<file path="src/rtl/ifu_fetch_pkg.sv">
// -----------------------------------------------------------------------------
// ifu_fetch_pkg
// Shared core definitions for the instruction fetch unit:
//   - fetch_state_e : FSM state encoding (IDLE, ADDR, DATA, OUT)
//   - RESP_OKAY     : read response code for a good transfer
//   - FAULT_INST    : instruction word reported alongside a fetch fault
//   - helpers       : alignment and response classification functions
// -----------------------------------------------------------------------------
package ifu_fetch_pkg;

  typedef enum logic [1:0] {
    IDLE = 2'd0,
    ADDR = 2'd1,
    DATA = 2'd2,
    OUT  = 2'd3
  } fetch_state_e;

  localparam logic [1:0] RESP_OKAY = 2'b00;

  // Wide enough for any practical instruction width; users slice to DATA_WIDTH.
  localparam logic [63:0] FAULT_INST = 64'd0;

  // Instructions are word aligned; any set low bit is a misaligned fetch.
  function automatic logic is_misaligned(input logic [1:0] low_bits);
    return (low_bits != 2'b00);
  endfunction

  function automatic logic resp_is_error(input logic [1:0] resp);
    return (resp != RESP_OKAY);
  endfunction

endpackage

</file>
<file path="src/rtl/ifu_fetch.sv">
// -----------------------------------------------------------------------------
// ifu_fetch
// Single-outstanding instruction fetch unit. Accepts a fetch address from the
// PC generator, issues one read on the memory address channel, captures the
// read data and presents it (with its address and a fault flag) to decode.
// Misaligned addresses never reach memory; they are reported as a fault
// directly. A flush discards whatever fetch is in flight or being held.
//
// Ports:
//   clk, rst                 clock, synchronous active-high reset
//   pc_valid, pc, pc_ready   fetch address handshake from PC generator
//   mem_arvalid, mem_araddr,
//   mem_arready              memory read-address channel
//   mem_rvalid, mem_rdata,
//   mem_rresp, mem_rready    memory read-data channel
//   inst_valid, inst,
//   inst_pc, inst_fault,
//   inst_ready               fetched instruction handshake to decode
//   flush                    redirect: drop in-flight or held fetch
// -----------------------------------------------------------------------------
module ifu_fetch
  import ifu_fetch_pkg::*;
#(
  parameter int DATA_WIDTH = 32,
  parameter int ADDR_WIDTH = 32
) (
  input  logic                  clk,
  input  logic                  rst,
  input  logic                  pc_valid,
  input  logic [ADDR_WIDTH-1:0] pc,
  output logic                  pc_ready,
  output logic                  mem_arvalid,
  output logic [ADDR_WIDTH-1:0] mem_araddr,
  input  logic                  mem_arready,
  input  logic                  mem_rvalid,
  input  logic [DATA_WIDTH-1:0] mem_rdata,
  input  logic [1:0]            mem_rresp,
  output logic                  mem_rready,
  output logic                  inst_valid,
  output logic [DATA_WIDTH-1:0] inst,
  output logic [ADDR_WIDTH-1:0] inst_pc,
  output logic                  inst_fault,
  input  logic                  inst_ready,
  input  logic                  flush
);

  fetch_state_e state;
  logic         drop;       // in-flight response must be discarded
  logic         pc_accept;
  logic         pc_misaligned;

  // pc_ready is combinational so a new pc can be taken in the same OUT cycle
  // that decode consumes the current instruction (no bubble).
  always_comb begin
    pc_ready = 1'b0;
    if (rst) begin
      pc_ready = 1'b0;
    end else begin
      case (state)
        IDLE:    pc_ready = 1'b1;
        OUT:     pc_ready = inst_ready & ~flush;
        default: pc_ready = 1'b0;
      endcase
    end
  end

  assign pc_accept     = pc_valid & pc_ready;
  assign pc_misaligned = is_misaligned(pc[1:0]);

  // Fetch FSM together with all its registered outputs.
  always_ff @(posedge clk) begin
    if (rst) begin
      state       <= IDLE;
      drop        <= 1'b0;
      mem_arvalid <= 1'b0;
      mem_araddr  <= '0;
      mem_rready  <= 1'b0;
      inst_valid  <= 1'b0;
      inst        <= '0;
      inst_pc     <= '0;
      inst_fault  <= 1'b0;
    end else if (pc_accept) begin
      // Only reachable from IDLE or from OUT while decode consumes.
      mem_araddr <= pc;
      inst_pc    <= pc;
      drop       <= 1'b0;
      mem_rready <= 1'b0;
      if (pc_misaligned) begin
        // Report the fault straight away; memory never sees this address.
        state       <= OUT;
        mem_arvalid <= 1'b0;
        inst_valid  <= 1'b1;
        inst        <= FAULT_INST[DATA_WIDTH-1:0];
        inst_fault  <= 1'b1;
      end else begin
        state       <= ADDR;
        mem_arvalid <= 1'b1;
        inst_valid  <= 1'b0;
      end
    end else begin
      case (state)
        IDLE: begin
          state <= IDLE;
        end

        ADDR: begin
          // The address request cannot be withdrawn once offered, so a flush
          // only marks the coming response for discard.
          if (flush) begin
            drop <= 1'b1;
          end
          if (mem_arready) begin
            state       <= DATA;
            mem_arvalid <= 1'b0;
            mem_rready  <= 1'b1;
          end
        end

        DATA: begin
          if (mem_rvalid) begin
            mem_rready <= 1'b0;
            drop       <= 1'b0;
            if (drop | flush) begin
              state <= IDLE;
            end else begin
              state      <= OUT;
              inst_valid <= 1'b1;
              inst       <= mem_rdata;
              inst_fault <= resp_is_error(mem_rresp);
            end
          end else if (flush) begin
            drop <= 1'b1;
          end
        end

        OUT: begin
          // Consumption without a new pc, or any flush, returns to IDLE.
          if (flush | inst_ready) begin
            state      <= IDLE;
            inst_valid <= 1'b0;
          end
        end

        default: begin
          state       <= IDLE;
          drop        <= 1'b0;
          mem_arvalid <= 1'b0;
          mem_rready  <= 1'b0;
          inst_valid  <= 1'b0;
        end
      endcase
    end
  end

endmodule

</file>
<file path="config.mk">
export PLATFORM = asap7
export DESIGN_NAME = ifu_fetch
export DESIGN_NICKNAME = d
export VERILOG_FILES = /design/src/rtl/ifu_fetch_pkg.sv /design/src/rtl/ifu_fetch.sv
export SDC_FILE = /design/constraint.sdc
export NUM_CORES = 1
export LEC_CHECK = 0
export BUFFER_PORTS_ARGS = -buffer_cell BUFx2_ASAP7_75t_R
export CORE_MARGIN = 0.5
export CORE_UTILIZATION = 50
export CORNER = BC
export CTS_BUF_LIST = BUFx8_ASAP7_75t_R
export CTS_CLUSTER_SIZE = 30
export DETAILED_ROUTE_END_ITERATION = 8
export GPL_TIMING_DRIVEN = 0
export HOLD_SLACK_MARGIN = 2.0
export PLACE_DENSITY = 0.82
export SYNTH_ARGS = -nofsm -noshare
export SYNTH_HDL_FRONTEND = slang
export SYNTH_SLANG_ARGS = --single-unit
</file>
<file path="constraint.sdc">
# times in ps, capacitances in fF
create_clock -name clk -period 340 [get_ports clk]
set_input_delay 102 -clock clk [delete_from_list [all_inputs] [get_ports clk]]
set_output_delay 102 -clock clk [all_outputs]
set_load 10 [all_outputs]
</file>
# --- Word level (Yosys, flattened, before mapping) ---
# Index checks and enable logic that the tools add are counted.
word_totals:
  ff_bits: 71
  inputBits: 73
  out_inout_bits: 101
classes:
  bitwise_logic: 5
  muxes: 35
  n_reduce_logical: 15
  eq_ne: 11
op_table:
  columns: ["cell", "n"]
  rows:
  - ["32-bit two-way mux", 5]
  - ["1-bit two-way mux", 19]
  - ["2-bit nonzero test", 7]
  - ["2-bit two-way mux", 6]
  - ["3-bit != test, second input constant", 4]
  - ["1-bit case mux with 2 select lines", 4]
  - ["2-bit case mux with 4 select lines", 1]
  - ["4-bit AND reduction", 2]
  - ["2-bit != test, second input constant", 3]
  - ["3-bit AND reduction", 2]
  - ["2-bit == test, second input constant", 2]
  - ["3-bit nonzero test", 1]
  - ["1-bit bitwise AND", 2]
  - ["2-bit by 1-bit == test with 1-bit output, second input constant", 1]
  - ["2-bit logical NOT", 1]
  - ["2-bit by 1-bit != test with 1-bit output, second input constant", 1]
  - ["1-bit bitwise OR", 2]
  - ["2-bit AND reduction", 1]
  - ["2-bit OR reduction", 1]
  - ["1-bit inverter", 1]

# --- Logic depth before layout (Yosys ltp) ---
# Gate-level depths: netlist of the first run.
logic_depth:
  ltp_word: 7
  ltp_mapped: 7
  mapped_depth_nobuf: 4

# --- Least setup slack after synthesis of the first run ---
# OpenSTA, ideal clock, no wires.
synth_timing:
  kind: "in2out"
  from: "in flush"
  to: "out pc_ready"
  arrival_ps: 215.9
  path_stages: 4
  setup_slack_ps: 22.1
  path_cell_list: "OR3x2 OAI21x1 BUFx2 AND2x2"
synth_via:
  elab_chain_cells: 4
synth_lines:
  columns: ["item", "line_no", "source"]
  rows:
  - ["from (decl)", "ifu_fetch.sv:44", "input logic flush"]
  - ["1-bit inverter", "ifu_fetch.sv:61", "OUT: pc_ready = inst_ready & ~flush;"]
  - ["1-bit bitwise AND", "ifu_fetch.sv:61", null]
  - ["1-bit case mux with 2 select lines", "ifu_fetch.sv:59", "case (state)"]
  - ["1-bit two-way mux", "ifu_fetch.sv:56", "if (rst) begin"]
  - ["to (decl)", "ifu_fetch.sv:31", "output logic pc_ready,"]
# No other way between the ends.

# --- Final worst setup path of the first run ---
# Ends and elaborated chain as after synthesis.

==> impl_metrics.csv, run 1 <==
group,metric,value,unit
outcome,outcome,"finished clean",
floorplan,rows,38,
synth,ys_ff_latch,71,
floorplan,dieWidth,11.4,µm
pwr,p_seq_share,35.7,%
clock_tree,cts_num_sinks,71,
floorplan,die_y,11.4,µm
layout,diodes,0,
detailed_routing,via_count,4488,
pwr,swShare,39.5,%
detailed_routing,dr.pass1.iters,3,
clock_tree,cts_tree,"done",
clock_tree,clock-root-buffer,"BUFx8",
clock_tree,cts_buffers,9,
setup_path,cp_data_arrival_time,233,ps
sta,setup_slack,5.09,ps
clock_tree,cts_buffer_depth,2,
pwr,internal_power,648,µW
sta,whs,43.5,ps
sta,max_clock_freq,2990,MHz
detailed_routing,drc,0,
pwr,irDropWorstVdd,5420,µV
setup_path,crit_type,"primary input to output port",
detailed_routing,drtAntennaViolNets,0,
layout,multi_input_area,25.0,µm²
sta,maxSlewHeadroom,85.3,%
synth,yosys.cell_types.count,22,
detailed_routing,wl_per_cell,1.58,µm
sta,post-route-period-util,98.5,%
sta,worst_pin_slew,46.9,ps
detailed_routing,via_per_inst,6.05,
placed_design,pre_cts_slack,-19.5,ps
detailed_routing,wl_m3,560,µm
global_route,grt_pass1_wl,1.85,mm
setup_path,startpoint_type,"primary input",
clock_tree,htreeDepth,3,
synth,synth_nets,550,
global_route,grt_max_degree,13,
pwr,p_sw,424,µW
sta,drv_slew,0,
sta,hold_viol,0,
layout,drive_gt1_share,50.5,%
clock_tree,postCtsHoldBufs,0,
layout,final_common_cell,"BUFx2",
layout,syn2layout_area_growth,31.6,%
pwr,fin_total_pwr,1070,µW
floorplan,num_io_pins,174,
synth,yosysSeqAreaShare,38.4,%
detailed_routing,wl_m2,420,µm
pwr,p_per_area,15100,nW/µm²
synth,syn_area,53.9,µm²
layout,finish.utilization,67.0,%
layout,nets,734,
global_route,grt-ovfl-total,0,
layout,final_cell_mix,"BUFx2, INVx1, DFFHQNx1, NOR2x1, AO21x1",
run,cap_violations,0,
synth,syn_area_per_cell,0.113,µm²
clock_tree,clkLatencyLatePin,39,ps
pwr,p_leak,0.0468,µW
floorplan,die_area,130,µm²
placed_design,portBuffers,172,
layout,seq_area,20.7,µm²
placed_design,place_area,68.7,µm²
floorplan,initial_core_util,50.9,%
pwr,power.share.clock,24.5,%
floorplan,core-area,106,µm²
sta,setup_viol,0,
synth,ys_warn_count,1,
sta,grt_setup_unrepaired,"no",
global_route,grt_pass1_vias,4555,
setup_path,crit_path_end_kind,"output port",
layout,n_fill_cell,573,
sta,min_period,335,ps
layout,fin_area,70.9,µm²
min_path,hold_class,"flip-flop to flip-flop",
setup_path,crit_required,238,ps
clock_tree,path_clk_slew,12,ps
setup_path,cp_max_fo,10,
synth,synthCells,477,
detailed_routing,drt_iter0_drc,116,
pwr,combinationalPowerShare,39.8,%
global_route,grt_usage,11.2,%
placed_design,place_hpwl,899,µm
detailed_routing,wl,1.17,mm
placed_design,place.gp.congestion,0.589,
sta,finClkSkew,1.68,ps
detailed_routing,wl_m4,110,µm
## power by group through the flow
stage               Sequential (µW)  Clock, µW  Combinational [µW]
global route                    384        274                 439
finish                          383        263                 426
global placement                392          0                 420
CTS                             383        263                 427
floorplan                       390          0                 335
detailed placement              392          0                 423
## final timing paths
check                           slack (ps)                    start                       to  depth (start not counted)
worst max-delay path                     5                    flush                 pc_ready                          6
worst min-delay path                    44  inst_fault$_SDFFE_PP0P_  inst_fault$_SDFFE_PP0P_                          1
worst max register to register         145    state[0]$_SDFFE_PP0P_  inst_pc[8]$_SDFFE_PP0P_                          6
worst min register to register          44  inst_fault$_SDFFE_PP0P_  inst_fault$_SDFFE_PP0P_                          1
## what timing repair did
action	CTS	global route
setup endpoints to repair	1	1
pin swaps	1	0
setup buffers	1	0
gates cloned	0	0
gates resized for setup	0	1
## kinds of logic after synthesis
kind of cell	Yosys count	synth area share, %
buffers and inverters	140	15.2
AO/OA/AOI/OAI	114	21.6
flip-flops	71	38.4
AND/OR/NAND/NOR	152	24.7
## worst max-delay path: stages
cell	delay, ps
BUFx2	17
OR3x2	31
OAI21x1	15
BUFx3	21
AND2x2	17
BUFx2	25
## cell usage after synthesis (all sizes together)
library cell  number  area [µm²]
OA21               1       0.102
OR3                4       0.365
NAND2              4       0.350
NOR2              68        5.95
INV               74        3.24
AND4               1       0.102
OR2                1      0.0875
AND2              40        3.50
BUF               66        4.97
OAI21              2       0.233
AOI211             1       0.175
OA211             37        4.32
OA31               1       0.219
AOI21              3       0.350
DFFHQN            71        20.7
AND3              34        2.97
AO221              2       0.292
AO21              66        5.77
AOI221             1       0.204
## sequential cells by signal, summed over array words and instances, names as in the netlist
name,count
state,2
inst_valid,1
inst_pc,32
mem_rready,1
inst_fault,1
mem_arvalid,1
inst,32
drop,1
## stage by stage
step	cells	setup TNS, ps
finish	742	0
global placement	725	-18.9
global route	742	0
CTS	742	0
floorplan	477	0
detailed placement	725	-19.5
## layout make-up
| class | count | area share, % |
|---|---|---|
| repair buffers | 173 | 17.8 |
| inverters | 74 | 4.56 |
| clock inverters | 6 | 0.596 |
| plain buffers | 66 | 7.03 |
| multi-input cells | 266 | 35.2 |
| flip-flops and latches | 71 | 29.2 |
| well taps | 76 | 3.12 |
| clock buffers | 10 | 2.47 |
## layer usage
layer / GRT usage, % / vias to the layer above / share of wire (%)
M1: - / 1861 / -
M2: 23.4 / 2239 / 36
M3: 22.4 / 274 / 48
M4: 3.81 / 114 / 9.4
M5: 5.38 / 0 / 6.8
M6: 0 / 0 / 0
M7: 0 / - / 0
Power figures use the tool's default switching activity.
==> run 2: changes to the inputs <==
--- a/config.mk
+++ b/config.mk
@@ -8,3 +8,3 @@
 export BUFFER_PORTS_ARGS = -buffer_cell BUFx2_ASAP7_75t_R
-export CORE_MARGIN = 0.5
+export CORE_MARGIN = 1
 export CORE_UTILIZATION = 50
@@ -17,2 +17,3 @@
 export PLACE_DENSITY = 0.82
+export RECOVER_POWER = 100
 export SYNTH_ARGS = -nofsm -noshare
==> constraint.sdc (replaced) <==
# times in ps, capacitances in fF
create_clock -name clk -period 340 [get_ports clk]
set_input_delay 68 -clock clk [delete_from_list [all_inputs] [get_ports clk]]
set_output_delay 68 -clock clk [all_outputs]
set_load 10 [all_outputs]
==> run 2 against run 1 <==
Worst hold slack lost 0.21 ps; largest power group unchanged; clock-buffer cell count stayed put; utilization down 0.19 points; sequential power hardly changed; sequential share of layout area increased by 0.084 points; critical endpoint unchanged; critical path depth fell by 1; clock skew up 0.30 ps.
==> impl_metrics.csv, run 2 (same netlist as run 1, synthesis figures left out) <==
group,metric,value,unit
outcome,outcome,"finished clean",
setup_path,crit_type,"flip-flop to output port",
setup_path,crit_required,272,ps
layout,syn2layout_area_growth,31.2,%
floorplan,dieWidth,12.4,µm
layout,final_common_cell,"BUFx2",
sta,setup_viol,0,
layout,fin_area,70.7,µm²
floorplan,initial_core_util,50.9,%
layout,diodes,0,
detailed_routing,drtAntennaViolNets,0,
sta,post-route-period-util,89.9,%
floorplan,rows,38,
clock_tree,clock-root-buffer,"BUFx8",
detailed_routing,wl,1.23,mm
sta,maxSlewHeadroom,83.0,%
layout,drive_gt1_share,50.2,%
sta,min_period,306,ps
layout,final_cell_mix,"BUFx2, INVx1, DFFHQNx1, NOR2x1, AO21x1",
detailed_routing,drt_iter0_drc,76,
floorplan,num_io_pins,174,
layout,stdcell_count,741,
sta,max_clock_freq,3270,MHz
detailed_routing,wl_per_cell,1.67,µm
placed_design,place_area,68.7,µm²
pwr,irDropWorstVdd,5930,µV
clock_tree,cts_buffer_depth,2,
pwr,p_per_area,15100,nW/µm²
setup_path,startpoint_type,"flip-flop",
sta,grt_setup_unrepaired,"no",
placed_design,place.gp.congestion,0.581,
detailed_routing,drc,0,
placed_design,place_inst,725,
clock_tree,cts_num_sinks,71,
clock_tree,cts_tree,"done",
run,cap_violations,0,
setup_path,cp_data_arrival_time,238,ps
global_route,grt_usage,9.73,%
detailed_routing,via_per_inst,6.03,
clock_tree,cts_buffers,9,
sta,finClkSkew,1.98,ps
global_route,grt_max_degree,13,
setup_path,crit_path_end_kind,"output port",
floorplan,core-area,106,µm²
sta,drv_slew,0,
clock_tree,cts_setup_buffers,0,
sta,hold_viol,0,
detailed_routing,dr.pass1.iters,4,
clock_tree,path_clk_slew,12,ps
global_route,grt_pass1_vias,4585,
placed_design,place_hpwl,973,µm
floorplan,die_y,12.4,µm
global_route,grt_pass1_wl,1.94,mm
clock_tree,clkLatencyLatePin,40,ps
floorplan,die_area,153,µm²
sta,setup_slack,34.2,ps
layout,nets,733,
clock_tree,htreeDepth,3,
sta,whs,43.3,ps
layout,top_regs,"inst x32, inst_pc x32, state x2",
detailed_routing,via_count,4466,
sta,worst_pin_slew,54.6,ps
sta,tns,0,ps
setup_path,cp_max_fo,10,
pwr,p_leak,0.0465,µW
clock_tree,cts_resized,0,
clock_tree,postCtsHoldBufs,0,
placed_design,pre_cts_slack,48.1,ps
min_path,hold_class,"flip-flop to flip-flop",
placed_design,portBuffers,172,
global_route,grt-ovfl-total,0,
[run 2: changes by cell type in the layout (fill, tap and decap cells not counted)]
cell   delta
BUFx3     -8
BUFx2     +7
INVx3     -2
INVx2     +1
INVx4     +1
OR3x1     +1
OR3x2     -1
[run 2: stage by stage]
| step | utilization [%] | total power (µW) |
|---|---|---|
| 4_1_cts | 66.9 | 1070 |
| 3_5_place_dp | 64.9 | 816 |
| 2_1_floorplan | - | 725 |
| 3_3_place_gp | 64.9 | 813 |
| 5_1_grt | 66.8 | 1090 |
| 6_report | 66.8 | 1070 |
[run 2: final timing paths]
path,cells after the start,to,from,slack [ps]
min,1,inst_fault$_SDFFE_PP0P_,inst_fault$_SDFFE_PP0P_,43
max,5,pc_ready,state[0]$_SDFFE_PP0P_,34
min reg2reg,1,inst_fault$_SDFFE_PP0P_,inst_fault$_SDFFE_PP0P_,43
max reg2reg,5,inst[31]$_SDFFE_PP0P_,state[0]$_SDFFE_PP0P_,137
[run 2: cell type report]
class	instances	area (µm²)
clock inverter	6	0.423
clock buffer	10	1.75
tap	76	2.22
buffer	66	4.88
fill	586	35.1
inverter	74	3.24
multi-input combinational	266	25.0
sequential	71	20.7
timing repair buffer	172	12.5
[run 2: layer usage]
layer	GRT usage, %	part of all wire [%]	wire length [µm]	up-vias
M4	4.92	11	136	124
M7	0	0	0	-
M1	-	-	-	1859
M5	5.80	9.7	120	0
M2	18.8	35	433	2188
M3	18.7	44	543	295
M6	0	0	0	0
[run 2: critical path, stage by stage (launching register included)]
cell and delay, ps:
DFFHQNx1 52, OR3x1 36, OAI21x1 31, BUFx2 31, AND2x2 19, BUFx2 25
[run 2: report_power, final]
group	switching, µW	leakage [µW]	total [µW]	internal (µW)
sequential	20.9	0.0116	383	362
combinational	280	0.0331	422	142
clock	122	0.00180	263	140
total	424	0.0465	1070	644
